--- src/rtl/a5_pkg.sv ---
// Shared definitions for the A5/1 keystream controller: FSM state encoding,
// Wishbone register offsets, LFSR geometry and default session lengths.
package a5_pkg;

  typedef enum logic [2:0] {
    ST_IDLE       = 3'd0,
    ST_LOAD_KEY   = 3'd1,
    ST_LOAD_FRAME = 3'd2,
    ST_MIX        = 3'd3,
    ST_RUN        = 3'd4,
    ST_DONE       = 3'd5
  } state_t;

  // Register offsets (address bits [7:0])
  localparam logic [7:0] ADR_KEY_LO = 8'h00;
  localparam logic [7:0] ADR_KEY_HI = 8'h04;
  localparam logic [7:0] ADR_FRAME  = 8'h08;
  localparam logic [7:0] ADR_CTRL   = 8'h0C;
  localparam logic [7:0] ADR_STATUS = 8'h10;
  localparam logic [7:0] ADR_DATA   = 8'h14;

  // LFSR geometry: lengths, feedback tap masks, clocking-bit positions
  localparam int unsigned R1_LEN = 19;
  localparam int unsigned R2_LEN = 22;
  localparam int unsigned R3_LEN = 23;

  localparam logic [R1_LEN-1:0] R1_TAPS = 19'h7_2000;   // 13,16,17,18
  localparam logic [R2_LEN-1:0] R2_TAPS = 22'h30_0000;  // 20,21
  localparam logic [R3_LEN-1:0] R3_TAPS = 23'h70_0080;  // 7,20,21,22

  localparam int unsigned R1_CLK = 8;
  localparam int unsigned R2_CLK = 10;
  localparam int unsigned R3_CLK = 10;

  localparam int unsigned DEF_MIX_CYCLES = 100;
  localparam int unsigned DEF_KS_BITS    = 228;

  localparam int unsigned KEY_BITS   = 64;
  localparam int unsigned FRAME_BITS = 22;
  localparam int unsigned WORD_W     = 32;
  localparam int unsigned CNT_W      = 16;

  // Majority of three bits
  function automatic logic maj3(input logic a, input logic b, input logic c);
    return (a & b) | (a & c) | (b & c);
  endfunction

endpackage

--- src/rtl/a5_maj_lfsr.sv ---
// One A5/1 shift register. Shifts left on step; new bit 0 is the XOR of the
// tapped bits and load_bit. clear zeroes the register (session start).
// Ports: clk, reset_n, clear, step, load_bit in; q (register), clk_bit out.
module a5_maj_lfsr #(
  parameter int unsigned     LEN     = 19,
  parameter logic [LEN-1:0]  TAPS    = '0,
  parameter int unsigned     CLK_BIT = 8
) (
  input  logic           clk,
  input  logic           reset_n,
  input  logic           clear,
  input  logic           step,
  input  logic           load_bit,
  output logic [LEN-1:0] q,
  output logic           clk_bit
);

  logic feedback;

  assign feedback = (^(q & TAPS)) ^ load_bit;
  assign clk_bit  = q[CLK_BIT];

  // Shift register state
  always_ff @(posedge clk or negedge reset_n) begin
    if (!reset_n) begin
      q <= '0;
    end else if (clear) begin
      q <= '0;
    end else if (step) begin
      q <= {q[LEN-2:0], feedback};
    end
  end

endmodule

--- src/rtl/a5_keystream_ctrl.sv ---
// A5/1 keystream generator behind a Wishbone slave. Software loads key and
// frame, writes START, and pops 32-bit keystream words from DATA. A full word
// that cannot be handed over (previous word unread) stalls generation.
// Ports: clk, reset_n; Wishbone slave wbs_stb_i/cyc_i/we_i/sel_i/adr_i/dat_i
// in, registered wbs_ack_o/wbs_dat_o out.
module a5_keystream_ctrl
  import a5_pkg::*;
#(
  parameter int unsigned MIX_CYCLES = DEF_MIX_CYCLES,
  parameter int unsigned KS_BITS    = DEF_KS_BITS
) (
  input  logic        clk,
  input  logic        reset_n,
  input  logic        wbs_stb_i,
  input  logic        wbs_cyc_i,
  input  logic        wbs_we_i,
  input  logic [3:0]  wbs_sel_i,
  input  logic [31:0] wbs_adr_i,
  input  logic [31:0] wbs_dat_i,
  output logic        wbs_ack_o,
  output logic [31:0] wbs_dat_o
);

  state_t state, state_nxt;

  logic [KEY_BITS-1:0]   key_q;
  logic [FRAME_BITS-1:0] frame_q;
  logic [CNT_W-1:0]      cnt, cnt_nxt;
  logic [CNT_W-1:0]      bit_cnt, bit_cnt_nxt, bit_inc;
  logic [WORD_W-1:0]     word_sr, word_sr_nxt, out_word, out_word_nxt, sr_shift;
  logic                  word_valid, word_valid_nxt, done, done_nxt;

  logic [R1_LEN-1:0] r1_q;
  logic [R2_LEN-1:0] r2_q;
  logic [R3_LEN-1:0] r3_q;
  logic c1, c2, c3, maj, ks_bit;
  logic lfsr_clear, load_bit, step1, step2, step3;
  logic last, word_full, stall;

  logic        access, wr_acc, rd_acc, start_req, abort_req, pop, busy;
  logic [7:0]  adr8;
  logic [31:0] rdata;
  logic        unused_sink;

  // Bus decode: a request is taken only while ack is low
  assign adr8      = wbs_adr_i[7:0];
  assign access    = wbs_stb_i & wbs_cyc_i & ~wbs_ack_o;
  assign wr_acc    = access & wbs_we_i;
  assign rd_acc    = access & ~wbs_we_i;
  assign abort_req = wr_acc & (adr8 == ADR_CTRL) & wbs_dat_i[1];
  assign start_req = wr_acc & (adr8 == ADR_CTRL) & wbs_dat_i[0] & ~wbs_dat_i[1];
  assign pop       = rd_acc & (adr8 == ADR_DATA) & word_valid;
  assign busy      = (state == ST_LOAD_KEY) | (state == ST_LOAD_FRAME) |
                     (state == ST_MIX) | (state == ST_RUN);

  assign unused_sink = ^{wbs_sel_i, wbs_adr_i[31:8], r1_q[R1_LEN-2:0],
                         r2_q[R2_LEN-2:0], r3_q[R3_LEN-2:0]};

  assign maj    = maj3(c1, c2, c3);
  assign ks_bit = r1_q[R1_LEN-1] ^ r2_q[R2_LEN-1] ^ r3_q[R3_LEN-1];

  a5_maj_lfsr #(.LEN(R1_LEN), .TAPS(R1_TAPS), .CLK_BIT(R1_CLK)) u_r1 (
    .clk(clk), .reset_n(reset_n), .clear(lfsr_clear), .step(step1),
    .load_bit(load_bit), .q(r1_q), .clk_bit(c1));

  a5_maj_lfsr #(.LEN(R2_LEN), .TAPS(R2_TAPS), .CLK_BIT(R2_CLK)) u_r2 (
    .clk(clk), .reset_n(reset_n), .clear(lfsr_clear), .step(step2),
    .load_bit(load_bit), .q(r2_q), .clk_bit(c2));

  a5_maj_lfsr #(.LEN(R3_LEN), .TAPS(R3_TAPS), .CLK_BIT(R3_CLK)) u_r3 (
    .clk(clk), .reset_n(reset_n), .clear(lfsr_clear), .step(step3),
    .load_bit(load_bit), .q(r3_q), .clk_bit(c3));

  // State register
  always_ff @(posedge clk or negedge reset_n) begin
    if (!reset_n) state <= ST_IDLE;
    else          state <= state_nxt;
  end

  // Next state, LFSR control and keystream datapath next values
  always_comb begin
    state_nxt      = state;
    cnt_nxt        = cnt;
    bit_cnt_nxt    = bit_cnt;
    word_sr_nxt    = word_sr;
    out_word_nxt   = out_word;
    word_valid_nxt = word_valid & ~pop;
    done_nxt       = done;
    lfsr_clear     = 1'b0;
    load_bit       = 1'b0;
    step1          = 1'b0;
    step2          = 1'b0;
    step3          = 1'b0;
    bit_inc        = bit_cnt + CNT_W'(1);
    sr_shift       = {word_sr[WORD_W-2:0], ks_bit};
    last           = (bit_inc == CNT_W'(KS_BITS));
    word_full      = (bit_inc[4:0] == 5'd0) | last;
    // A completed word needs out_word free, or freed by a pop this cycle
    stall          = word_full & word_valid & ~pop;

    if (abort_req) begin
      state_nxt      = ST_IDLE;
      cnt_nxt        = '0;
      bit_cnt_nxt    = '0;
      word_sr_nxt    = '0;
      word_valid_nxt = 1'b0;
      done_nxt       = 1'b0;
    end else begin
      case (state)
        ST_IDLE, ST_DONE: begin
          if (start_req) begin
            state_nxt   = ST_LOAD_KEY;
            lfsr_clear  = 1'b1;
            cnt_nxt     = '0;
            bit_cnt_nxt = '0;
            word_sr_nxt = '0;
            done_nxt    = 1'b0;
          end
        end
        ST_LOAD_KEY: begin
          load_bit = key_q[cnt[5:0]];
          step1 = 1'b1;
          step2 = 1'b1;
          step3 = 1'b1;
          cnt_nxt = cnt + CNT_W'(1);
          if (cnt == CNT_W'(KEY_BITS - 1)) begin
            cnt_nxt   = '0;
            state_nxt = ST_LOAD_FRAME;
          end
        end
        ST_LOAD_FRAME: begin
          load_bit = frame_q[cnt[4:0]];
          step1 = 1'b1;
          step2 = 1'b1;
          step3 = 1'b1;
          cnt_nxt = cnt + CNT_W'(1);
          if (cnt == CNT_W'(FRAME_BITS - 1)) begin
            cnt_nxt   = '0;
            state_nxt = ST_MIX;
          end
        end
        ST_MIX: begin
          step1 = (c1 == maj);
          step2 = (c2 == maj);
          step3 = (c3 == maj);
          cnt_nxt = cnt + CNT_W'(1);
          if (cnt == CNT_W'(MIX_CYCLES - 1)) begin
            cnt_nxt   = '0;
            state_nxt = ST_RUN;
          end
        end
        ST_RUN: begin
          if (!stall) begin
            step1 = (c1 == maj);
            step2 = (c2 == maj);
            step3 = (c3 == maj);
            bit_cnt_nxt = bit_inc;
            if (word_full) begin
              out_word_nxt   = sr_shift;
              word_valid_nxt = 1'b1;
              word_sr_nxt    = '0;
            end else begin
              word_sr_nxt = sr_shift;
            end
            if (last) begin
              state_nxt = ST_DONE;
              done_nxt  = 1'b1;
            end
          end
        end
        default: state_nxt = ST_IDLE;
      endcase
    end
  end

  // Keystream datapath registers
  always_ff @(posedge clk or negedge reset_n) begin
    if (!reset_n) begin
      cnt        <= '0;
      bit_cnt    <= '0;
      word_sr    <= '0;
      out_word   <= '0;
      word_valid <= 1'b0;
      done       <= 1'b0;
    end else begin
      cnt        <= cnt_nxt;
      bit_cnt    <= bit_cnt_nxt;
      word_sr    <= word_sr_nxt;
      out_word   <= out_word_nxt;
      word_valid <= word_valid_nxt;
      done       <= done_nxt;
    end
  end

  // Key and frame registers, writable only when no session is in progress
  always_ff @(posedge clk or negedge reset_n) begin
    if (!reset_n) begin
      key_q   <= '0;
      frame_q <= '0;
    end else if (wr_acc && !busy) begin
      if (adr8 == ADR_KEY_LO) key_q[31:0]  <= wbs_dat_i;
      if (adr8 == ADR_KEY_HI) key_q[63:32] <= wbs_dat_i;
      if (adr8 == ADR_FRAME)  frame_q      <= wbs_dat_i[FRAME_BITS-1:0];
    end
  end

  // Read mux
  always_comb begin
    rdata = '0;
    case (adr8)
      ADR_STATUS: rdata = {29'd0, word_valid, done, busy};
      ADR_DATA:   rdata = word_valid ? out_word : 32'd0;
      default:    rdata = '0;
    endcase
  end

  // Registered single-cycle acknowledge; data is zero whenever ack is low
  always_ff @(posedge clk or negedge reset_n) begin
    if (!reset_n) begin
      wbs_ack_o <= 1'b0;
      wbs_dat_o <= '0;
    end else begin
      wbs_ack_o <= access;
      wbs_dat_o <= rd_acc ? rdata : 32'd0;
    end
  end

endmodule

--- config.mk ---
export PLATFORM = asap7
export DESIGN_NAME = a5_keystream_ctrl
export DESIGN_NICKNAME = d
export VERILOG_FILES = /design/src/rtl/a5_pkg.sv /design/src/rtl/a5_maj_lfsr.sv /design/src/rtl/a5_keystream_ctrl.sv
export SDC_FILE = /design/constraint.sdc
export NUM_CORES = 1
export LEC_CHECK = 0
export BUFFER_PORTS_ARGS = -buffer_cell BUFx2_ASAP7_75t_R
export CAP_MARGIN = 25
export CORE_UTILIZATION = 60
export CORNER = TC
export DETAILED_ROUTE_END_ITERATION = 6
export PLACE_DENSITY_LB_ADDON = 0.25
export SLEW_MARGIN = 20
export SYNTH_ARGS = -nofsm -noshare
export SYNTH_HDL_FRONTEND = slang
export SYNTH_SLANG_ARGS = --single-unit
--- constraint.sdc ---
# times in ps, capacitances in fF
create_clock -name clk -period 780 [get_ports clk]
set_input_delay 156 -clock clk [delete_from_list [all_inputs] [get_ports clk]]
set_output_delay 156 -clock clk [all_outputs]
set_load 2 [all_outputs]
# Word level (Yosys, flattened, before mapping)
# Index checks and enable logic that the tools add are counted.
dict set report totals {
  register_bits 283
  latch_bits 0
  mem_bits_rw 0
  rom_bits 0
  out_inout_bits 33
  wordCells 156
  mem_count 0
}
dict set report classes {
  addsub 2
  mul 0
  div 0
  order_cmp 2
  n_eq_ne 23
  n_shift 0
  n_mux 58
  n_bitwise 33
  n_reduce_logical 23
}
# op count
set ops {}
lappend ops {{2-to-1 mux 31 bit} 4}
lappend ops {{2-to-1 mux 16 bit} 7}
lappend ops {{2-to-1 mux 32 bit} 2}
lappend ops {{case mux 16 bit (4 select lines)} 1}
lappend ops {{case mux 32 bit (2 select lines)} 1}
lappend ops {{case mux 31 bit (2 select lines)} 1}
lappend ops {{2-to-1 mux 23 bit} 2}
lappend ops {{2-to-1 mux 22 bit} 2}
lappend ops {{2-to-1 mux 19 bit} 2}
lappend ops {{adder 16 x 1 -> 16 bit, second input constant} 2}
lappend ops {{case mux 16 bit (2 select lines)} 1}
lappend ops {{parity 23 bit} 1}
lappend ops {{parity 22 bit} 1}
lappend ops {{2-to-1 mux 3 bit} 7}
lappend ops {{2-to-1 mux 1 bit} 20}
lappend ops {{parity 19 bit} 1}
lappend ops {{AND 1 bit} 16}
lappend ops {{equality test 16 x 5 -> 1 bit, second input constant} 1}
lappend ops {{equality test 16 x 6 -> 1 bit, second input constant} 1}
lappend ops {{equality test 16 x 7 -> 1 bit, second input constant} 1}
lappend ops {{equality test 16 x 8 -> 1 bit, second input constant} 1}
lappend ops {{equality test 8 x 4 -> 1 bit, second input constant} 2}
lappend ops {{equality test 8 x 5 -> 1 bit, second input constant} 2}
lappend ops {{case mux 3 bit (5 select lines)} 1}
lappend ops {{other kinds (29)} 61}

# Longest topological paths before layout
# Gate-level depths: netlist of run 1.
dict set report depth {
  word_depth 12
  mapped_depth 11
  mapped_depth_nobuf 9
}

# Cells and area by module
# A second synthesis of run 1 with hierarchy kept.
dict set report unflattened {
  cells_unflattened 1356
  hier_area_um2 202.793
}
# module instances cells_each area_each_um2 seq_area_each_um2
set modules_own_cells {}
lappend modules_own_cells {a5_keystream_ctrl 1 1051 157.479 83.019}
lappend modules_own_cells {{a5_maj_lfsr at u_r3} 1 110 16.155 8.719}
lappend modules_own_cells {{a5_maj_lfsr at u_r2} 1 103 15.703 8.340}
lappend modules_own_cells {{a5_maj_lfsr at u_r1} 1 92 13.457 7.203}

# Worst setup path before layout of run 1
# OpenSTA, ideal clock, no wires.
dict set report synth_timing {
  path_kind {in2reg}
  start {in wbs_cyc_i}
  end {reg out_word[24]}
  setup_time_ps 24.1
  arrival_ps 431.1
  t_required_ps 755.9
  path_slack_ps 324.8
  stages 11
  path_cell_list {NAND3x1 > INVx1 > AND4x1 > AND4x1 > BUFx3 > NOR2x1 > BUFx2 > OA21x2 > BUFx2 > AND3x1 > AOI21x1}
}
dict set report synth_between {
  elab_chain_len 9
  word_cells_on_any_way 13
  classes_between {bitwise (12); reduce/logical (1)}
}
# item line_no
set synth_rtl {}
lappend synth_rtl {{start: declaration} a5_keystream_ctrl.sv:15} ;# input logic wbs_cyc_i,
lappend synth_rtl {{AND 1 bit (*) (2 in series)} a5_keystream_ctrl.sv:47} ;# assign access = wbs_stb_i & wbs_cyc_i & ~wbs_ack_o;
lappend synth_rtl {{net access} a5_keystream_ctrl.sv:40} ;# logic access, wr_acc, rd_acc, start_req, abort_req, pop, busy;
lappend synth_rtl {{AND 1 bit} a5_keystream_ctrl.sv:49} ;# assign rd_acc = access & ~wbs_we_i;
lappend synth_rtl {{AND 1 bit (2 in series)} a5_keystream_ctrl.sv:52} ;# assign pop = rd_acc & (adr8 == ADR_DATA) & word_valid;
lappend synth_rtl {{inverter 1 bit} a5_keystream_ctrl.sv:99} ;# stall = word_full & word_valid & ~pop;
lappend synth_rtl {{AND 1 bit} a5_keystream_ctrl.sv:99}
lappend synth_rtl {{inverter 1 bit (no line)} -}
lappend synth_rtl {{AND reduction 4 bit (no line) (*)} -}
lappend synth_rtl {{end signal: assignment} a5_keystream_ctrl.sv:189} ;# out_word <= out_word_nxt;
lappend synth_rtl {{end: declaration} a5_keystream_ctrl.sv:30} ;# logic [WORD_W-1:0] word_sr, word_sr_nxt, out_word, out_word_nxt, sr_shift;
# Mark *: on every way through the listed nets, which the timed path passes. The rest lies on a longest branch.
# A chain may end at the register's enable or synchronous reset.

# Final worst setup path of run 1
dict set report layout_timing {
  start {reg cnt[1]}
  end {reg u_r3.q[0]}
}
dict set report layout_between {
  elab_chain_len 7
  word_cells_on_any_way 9
  classes_between {mux (8); bitwise (1)}
}
# item line_no
set layout_rtl {}
lappend layout_rtl {{start: declaration} a5_keystream_ctrl.sv:28} ;# logic [CNT_W-1:0] cnt, cnt_nxt;
lappend layout_rtl {{start signal: assignment} a5_keystream_ctrl.sv:186} ;# cnt <= cnt_nxt;
lappend layout_rtl {{binary-select mux 1 bit (select 6 bit) or binary-select mux 1 bit (select 5 bit) (tied branches)} {a5_keystream_ctrl.sv:121, a5_keystream_ctrl.sv:132}}
lappend layout_rtl {{2-to-1 mux 1 bit, on equally long branches} {a5_keystream_ctrl.sv:121, a5_keystream_ctrl.sv:132}}
lappend layout_rtl {{case mux 1 bit (2 select lines) (*)} a5_keystream_ctrl.sv:109} ;# case (state)
lappend layout_rtl {{2-to-1 mux 1 bit (*)} a5_keystream_ctrl.sv:101} ;# if (abort_req) begin
lappend layout_rtl {{bitwise XOR 1 bit (*)} a5_maj_lfsr.sv:20} ;# assign feedback = (^(q & TAPS)) ^ load_bit;
lappend layout_rtl {{2-to-1 mux 23 bit (*)} a5_maj_lfsr.sv:29} ;# end else if (step) begin
lappend layout_rtl {{2-to-1 mux 23 bit (*)} a5_maj_lfsr.sv:27} ;# end else if (clear) begin
lappend layout_rtl {{end signal: assignment} a5_maj_lfsr.sv:30} ;# q <= {q[LEN-2:0], feedback};
lappend layout_rtl {{end: declaration} a5_maj_lfsr.sv:14} ;# output logic [LEN-1:0] q,
# Mark *: on every way between the ends. The rest lies on a longest branch, timed or not. The select of a mux whose other input is x is not followed.

==> run summary, run 1 <==
Post-synthesis sequential area ratio - 53.6%
Worst-path clk slew - 16 ps
Dominant synthesized flop cell - DFFASRHQNx1
Clk sinks - 283
# rows - 67
Crit-path max FO - 19
Outcome - complete, no violations
ANT cells - 0
Max VDD drop - 2330 uV
CTS tree - built
Clock latency on the worst-skew pair - 95 ps
Placement Cell Area - 217 um^2
DRT antenna net count - 0
HP Class - flip-flop to flip-flop
Total setup buffers inserted after CTS - 0
Hold Path Stages - 1
Lkg Pwr - 162 nW
Slew @ Worst Pin - 249 ps
Reg2Reg Depth - 8
Crit-path leading delay family - compound AO/OA/AOI/OAI gates
Share of cells above drive strength 1 - 18.0%
CP required - 846 ps
Via/cell ratio - 7.27
CP endpoint kind - flip-flop
Netlist cell types - 33
P&R area growth vs syn - 13.1%
Mapped Avg Cell Area - 0.157 um^2
YS warnings - 1
Ys async rst share - 100%
Die area - 410 um^2
R2R setup slack - 267 ps
PnR worst setup slack - 267 ps
Setup TNS - 0 ps
Overall global routing resource usage - 10.2%
Fill count - 1607
Post_cts resized - 0
Die X-Extent - 20.3 um
Via count - 12798
Core area - 329 um^2
Fin crit period - 513 ps
NumNets Final - 1674
Clk_skew - 8.43 ps
Relative slew slack - 22.1%
Critical Path Most Common Cell - OA211x2
Cell Area, Synth - 200 um^2
Vias in the first global route - 11715
CTS Hold Bufs - 0
PortBufs - 77
Bufs and invs on worst path - 1
Crit path depth - 8
Fmax - 1950 MHz
Reg2reg end - u_r3.q[0]
Ports - 106
Power Total - 0.00134 W
Reg2reg start - cnt[1]
CP arrival - 579 ps
Commonest cells after routing, fill and taps aside - 283 x DFFASRHQNx1, 283 x TIEHIx1, 114 x AO21x1
Iteration-0 DRC Markers - 366
First-pass iteration count of the detailed router - 4
Die H - 20.3 um
TritonCTS buffer count - 34
Largest stage delay, worst path - 118 ps
RSZ-0062 raised after global routing - no
CP cell instances - INVx1 -> AND2x2 -> OA211x2 -> OR5x1 -> OA211x2 -> AO221x1 -> XNOR2x2 -> OAI21x1
Pre-CTS setup slack - 197 ps
Syn Inst Count - 1277
First-pass GRT wire length - 5.68 mm
Placer Congestion - 0.559
Hpwl dp - 2.28 mm
Hold Vio Cnt, Final - 0
DR WL/cell - 1.95 um
Worst Setup Start Kind - flip-flop
Initial Utilization - 60.8%
Setup violators final - 0
DRC errors left - 0
Largest area contributor in the netlist - DFFASRHQNx1
Max_cap viols - 0
Fin area - 226 um^2
Number of synthesized register bits - 283
Hold endpoint - u_r3.q[4]
Hold_sp - u_r3.q[3]
Period utilisation layout - 65.7%
Max-slew violations - 0
CP Class - flip-flop to flip-flop
Longest Clk Path Bufs - 3
Pin count of the biggest net entering global routing - 115
Root buffer cell - BUFx4
H-Tree Depth - 2
Remaining Overflow, GRT - 0
Top cell type's share of synthesized area - 53.6%
WL final - 3.43 mm
CP max stage cell - DFFASRHQNx1
Area contributors post-synth - DFFASRHQNx1 54%, AO21x1 5.0%, NOR2x1 4.9%
Power density over cell area - 5940 mW/mm^2
how the worst max path moves through the flow:
stage	from	endpoint	slack [ps]
floorplan	wbs_cyc_i	out_word[24]	325
global placement	wbs_cyc_i	out_word[28]	203
CTS	cnt[1]	u_r3.q[0]	271
detailed placement	wbs_cyc_i	out_word[21]	197
global route	bit_cnt[0]	out_word[28]	255
finish	cnt[1]	u_r3.q[0]	267
cell families after synthesis:
| logic type | share of synthesized area (%) |
|---|---|
| AO/OA/AOI/OAI | 19.6 |
| XOR/XNOR | 1.44 |
| buffers and inverters | 5.89 |
| flip-flops | 53.6 |
| other | 0.0219 |
| AND/OR/NAND/NOR | 19.4 |
area by class of cell:
class / count / area, um^2 / area share [%]
Sequential cell: 283 / 107 / 47.4
Inverter: 103 / 4.51 / 1.99
Clock inverter: 3 / 0.262 / 0.116
Timing Repair Buffer: 91 / 7.81 / 3.45
Tap cell: 134 / 3.91 / 1.73
Clock buffer: 58 / 9.11 / 4.03
Tie cell: 283 / 12.4 / 5.47
Multi-Input combinational cell: 805 / 80.9 / 35.8
synth_stat cells (6+ instances only):
library cell,instances
OA21x2,39
OR4x1,10
XNOR2x2,12
AND3x1,54
DFFASRHQNx1,283
BUFx2,63
AND4x1,13
OR3x1,108
OAI22x1,31
XOR2x2,6
NOR2x1,111
OR2x2,22
AND2x2,20
BUFx3,15
AO21x1,115
OAI21x1,83
INVx1,103
AOI21x1,38
OA211x2,39
NAND2x1,68
OR5x1,10
power by group:
group | total [W] | internal (W) | switching, W
logic | 0.000502 | 0.000203 | 0.000299
clock network | 0.000373 | 0.000222 | 0.000151
registers | 0.000470 | 0.000407 | 0.0000629
worst reg2reg max path, delay by kind of cell, from the launching register on:
family                    cells  stage delay, ps
and+or+nand+nor               2             107
DFF                           1             118
buffers and inverters         1              83
AOI/OAI and AO/OA             4             140
xor gates and xnor gates      1              36
per-stage QoR:
| step | utilization [%] | std cells | hold WS (ps) |
|---|---|---|---|
| 3_5_place_dp | 65.9 | 1699 | 55.1 |
| 5_1_grt | 68.7 | 1760 | 46.1 |
| 4_1_cts | 68.7 | 1760 | 48.5 |
| 6_report | 68.7 | 1760 | 50.6 |
| 3_3_place_gp | 65.6 | 1697 | 54.5 |
| 2_1_floorplan | - | 1559 | 53.9 |
registers in the layout, indices dropped and copies added (netlist names):
name,flops
bit_cnt,16
cnt,16
done,1
frame_q,22
key_q,64
out_word,32
state,3
u_r1.q,19
u_r2.q,22
u_r3.q,23
wbs_ack_o,1
wbs_dat_o,32
word_sr,31
word_valid,1
layer usage:
metal  vias to the layer above  wire (um)  track usage (%)  share of wire (%)
M2                        7159       1190             24.5                 35
M5                           0         81             1.97                2.4
M7                           -          0                0                  0
M3                         828       1760             21.1                 51
M4                          75        397             2.46                 12
M1                        4736          -                -                  -
M6                           0          0                0                  0
Note: power is estimated with default switching activity, not from simulation.
==> inputs of run 2 (changes only) <==
- clock period: 780 -> 501 ps (I/O delays scaled with it)
==> run summary, run 2 (same netlist as run 1, synthesis figures left out) <==
Fill count - 1664
Clock latency on the worst-skew pair - 94 ps
Largest stage delay, worst path - 74 ps
Clk_skew - 7.84 ps
Max_cap viols - 0
Relative slew slack - 44.8%
R2R setup slack - 31 ps
Slew @ Worst Pin - 177 ps
Overall global routing resource usage - 10.2%
RSZ-0062 raised after global routing - no
CP cell instances - OR5x1 -> OR3x1 -> OR4x1 -> AOI221x1 -> OA211x2 -> NOR2x2 -> BUFx6f -> OAI22x1
Clk sinks - 283
Ports - 106
TritonCTS buffer count - 35
Power density over cell area - 9290 mW/mm^2
Biggest regs - key_q x64, out_word x32, wbs_dat_o x32
HP Class - primary input to async pin
Setup TNS - 0 ps
Commonest cells after routing, fill and taps aside - 283 x DFFASRHQNx1, 283 x TIEHIx1, 115 x AO21x1
Hpwl dp - 2.36 mm
P&R area growth vs syn - 13.5%
Worst Setup Start Kind - flip-flop
Reg with most FFs - key_q
CP Class - flip-flop to flip-flop
Lkg Pwr - 163 nW
Bufs and invs on worst path - 1
Fin crit period - 470 ps
CTS Hold Bufs - 0
PortBufs - 77
CTS tree - built
Max VDD drop - 3450 uV
Via count - 12815
# rows - 67
Max-slew violations - 0
NumNets Final - 1691
Root buffer cell - BUFx4
Setup violators final - 0
First-pass iteration count of the detailed router - 4
Hold Vio Cnt, Final - 0
Remaining Overflow, GRT - 0
Pin count of the biggest net entering global routing - 101
Placer Congestion - 0.572
ANT cells - 0
H-Tree Depth - 2
Pre-CTS setup slack - 43.9 ps
DRC errors left - 0
CP arrival - 537 ps
Post_cts resized - 0
CP required - 568 ps
Reg2reg start - bit_cnt[4]
Via/cell ratio - 7.22
Die X-Extent - 20.3 um
Largest register FFs - 64
Crit-path leading delay family - simple AND/OR/NAND/NOR gates
Fmax - 2130 MHz
Total setup buffers inserted after CTS - 0
Initial Utilization - 60.8%
Die H - 20.3 um
Outcome - complete, no violations
Crit-path max FO - 31
Period utilisation layout - 93.9%
WL final - 3.43 mm
DRT antenna net count - 0
Reg2Reg Depth - 8
Reg2reg end - word_sr[10]
First-pass GRT wire length - 5.69 mm
Iteration-0 DRC Markers - 355
DR WL/cell - 1.93 um
Share of cells above drive strength 1 - 18.7%
CP endpoint kind - flip-flop
Longest Clk Path Bufs - 3
Core area - 329 um^2
Die area - 410 um^2
PnR worst setup slack - 30.6 ps
Worst-path clk slew - 15 ps
CP max stage cell - DFFASRHQNx1
Vias in the first global route - 11714
-- run 2: how the worst max path moves through the flow --
stage / startpoint / endpoint / depth (start not counted)
2_1_floorplan: bit_cnt[4] / u_r1.q[17] / 10
3_3_place_gp: cnt[1] / u_r3.q[0] / 8
3_5_place_dp: bit_cnt[1] / u_r3.q[12] / 8
4_1_cts: bit_cnt[4] / word_sr[10] / 8
5_1_grt: bit_cnt[4] / word_sr[10] / 8
6_report: bit_cnt[4] / word_sr[10] / 8
-- run 2: routing by layer --
| layer | up-vias | GRT usage [%] | wire (um) |
|---|---|---|---|
| M5 | 0 | 1.94 | 81 |
| M6 | 0 | 0 | 0 |
| M1 | 4768 | - | - |
| M4 | 82 | 2.21 | 336 |
| M7 | - | 0 | 0 |
| M2 | 7272 | 24.3 | 1220 |
| M3 | 693 | 21.6 | 1790 |
-- run 2: power by group --
group / switching [W] / internal [W]
sequential: 0.0000901 / 0.000634
combinational: 0.000479 / 0.000335
clock: 0.000229 / 0.000342
-- run 2: area by class of cell --
type	count	area, um^2	area share, %
clock inverter	1	0.0729	0.0321
inverter	103	4.51	1.98
tie	283	12.4	5.45
timing repair buffer	107	8.92	3.93
tap	134	3.91	1.72
sequential	283	107	47.2
clock buffer	59	9.13	4.02
multi-input combinational	805	80.9	35.6
-- run 2: per-stage QoR --
stage	hold WS [ps]	total power [W]	cells	util, %	instance area [um^2]
finish	20.5	0.00211	1775	69.0	227
global route	18.5	0.00218	1775	69.0	227
CTS	20.9	0.00211	1774	68.9	227
detailed placement	55.5	0.00154	1714	66.1	218
global placement	55.0	0.00153	1714	66.1	218
floorplan	53.9	0.00150	1559	-	212
==> inputs of run 3 (changes only) <==
- CORE_UTILIZATION: 60 -> 35
- HOLD_SLACK_MARGIN: unset -> 3.0
==> run summary, run 3 (same netlist as run 1, synthesis figures left out) <==
Clk_skew - 10.5 ps
Setup violators final - 0
M3 wire len - 1.78 mm
Commonest cells after routing, fill and taps aside - 283 x DFFASRHQNx1, 283 x TIEHIx1, 115 x AO21x1
DRT antenna net count - 0
Hold Vio Cnt, Final - 0
H-Tree Depth - 1
Die H - 25.9 um
Fin crit period - 453 ps
Max_cap viols - 0
Setup TNS - 0 ps
P&R area growth vs syn - 13.3%
Ports - 106
First-pass iteration count of the detailed router - 4
First-pass GRT wire length - 5.93 mm
CP Class - flip-flop to flip-flop
Crit-path max FO - 25
Post_cts resized - 0
Root buffer cell - BUFx8
Die X-Extent - 25.9 um
Reg2reg start - wbs_ack_o
Fmax - 2210 MHz
CP arrival - 529 ps
Via count - 12558
Period utilisation layout - 90.4%
PortBufs - 77
Length of routed wiring on M2 - 1.51 mm
Via/cell ratio - 7.03
CP required - 578 ps
DRC errors left - 0
Longest Clk Path Bufs - 3
CTS Hold Bufs - 0
TritonCTS buffer count - 18
Clk sinks - 283
Max-slew violations - 0
Initial Utilization - 35.3%
Biggest regs - key_q x64, out_word x32, wbs_dat_o x32
Worst Setup Start Kind - flip-flop
HP Class - primary input to async pin
# rows - 88
Lkg Pwr - 163 nW
NumNets Final - 1674
Placer Congestion - 0.537
Worst-path clk slew - 20 ps
Pin count of the biggest net entering global routing - 106
WL M4 - 258 um
Overall global routing resource usage - 6.53%
R2R setup slack - 48 ps
CP endpoint kind - flip-flop
Max VDD drop - 4070 uV
Iteration-0 DRC Markers - 319
Pre-CTS setup slack - 14.3 ps
Total setup buffers inserted after CTS - 0
Critical Path Start - wbs_ack_o
Power density over cell area - 9120 mW/mm^2
Largest register FFs - 64
Die area - 671 um^2
WL final - 3.64 mm
Core area - 567 um^2
ANT cells - 0
Share of cells above drive strength 1 - 17.1%
Outcome - complete, no violations
Relative slew slack - 17.0%
Slew @ Worst Pin - 266 ps
Clock latency on the worst-skew pair - 90 ps
Remaining Overflow, GRT - 0
CTS tree - built
PnR worst setup slack - 48.2 ps
Hpwl dp - 2.44 mm
RSZ-0062 raised after global routing - no
Reg with most FFs - key_q
Vias in the first global route - 11444
DR WL/cell - 2.04 um
==> run 3: cell type report <==
type | count | area (um^2)
flip-flops and latches | 283 | 107
clock inverters | 2 | 0.394
tie cells | 283 | 12.4
well taps | 176 | 5.13
multi-input cells | 805 | 80.9
clock buffers | 27 | 7.12
inverters | 103 | 4.51
repair buffers | 107 | 8.92
fillers | 2742 | 340
==> run 3: layer usage <==
metal / GRT usage, % / part of all wire [%]
M5: 1.24 / 2.4
M2: 16.4 / 42
M3: 12.9 / 49
M7: 0 / 0
M6: 0 / 0
M4: 1.47 / 7.1
==> run 3: stage by stage <==
stage / cell area (um^2) / util [%] / instances / power, W / hold slack (ps)
floorplan: 212 / - / 1559 / 0.00150 / 53.9
global placement: 219 / 38.6 / 1757 / 0.00154 / 54.7
detailed placement: 219 / 38.6 / 1757 / 0.00155 / 55.1
CTS: 227 / 40.0 / 1786 / 0.00208 / 30.2
global route: 227 / 40.0 / 1786 / 0.00214 / 29.4
finish: 227 / 40.0 / 1786 / 0.00207 / 31.1
==> run 3: where the power goes <==
| group | switching, W | internal, W |
|---|---|---|
| Clock | 0.000235 | 0.000298 |
| Sequential | 0.0000844 | 0.000633 |
| Combinational | 0.000486 | 0.000331 |
==> run 3: worst max-delay path, cell delays in order, from the launching register on <==
cell and delay [ps]:
DFFASRHQNx1 65, NAND3x1 18, INVx1 18, AND4x1 53
AND4x1 62, NOR2x1 46, OA211x2 62, NOR2x2 33
BUFx6f 42, OAI22x1 21
==> run 3: final timing paths <==
check	to	cells past startpoint
worst max-delay path	word_sr[5]	9
worst min-delay path	frame_q[8]	1
worst max register to register	word_sr[5]	9
worst min register to register	u_r1.q[8]	1
max in group asynchronous	out_word[29]	2
min in group clk	key_q[31]	2
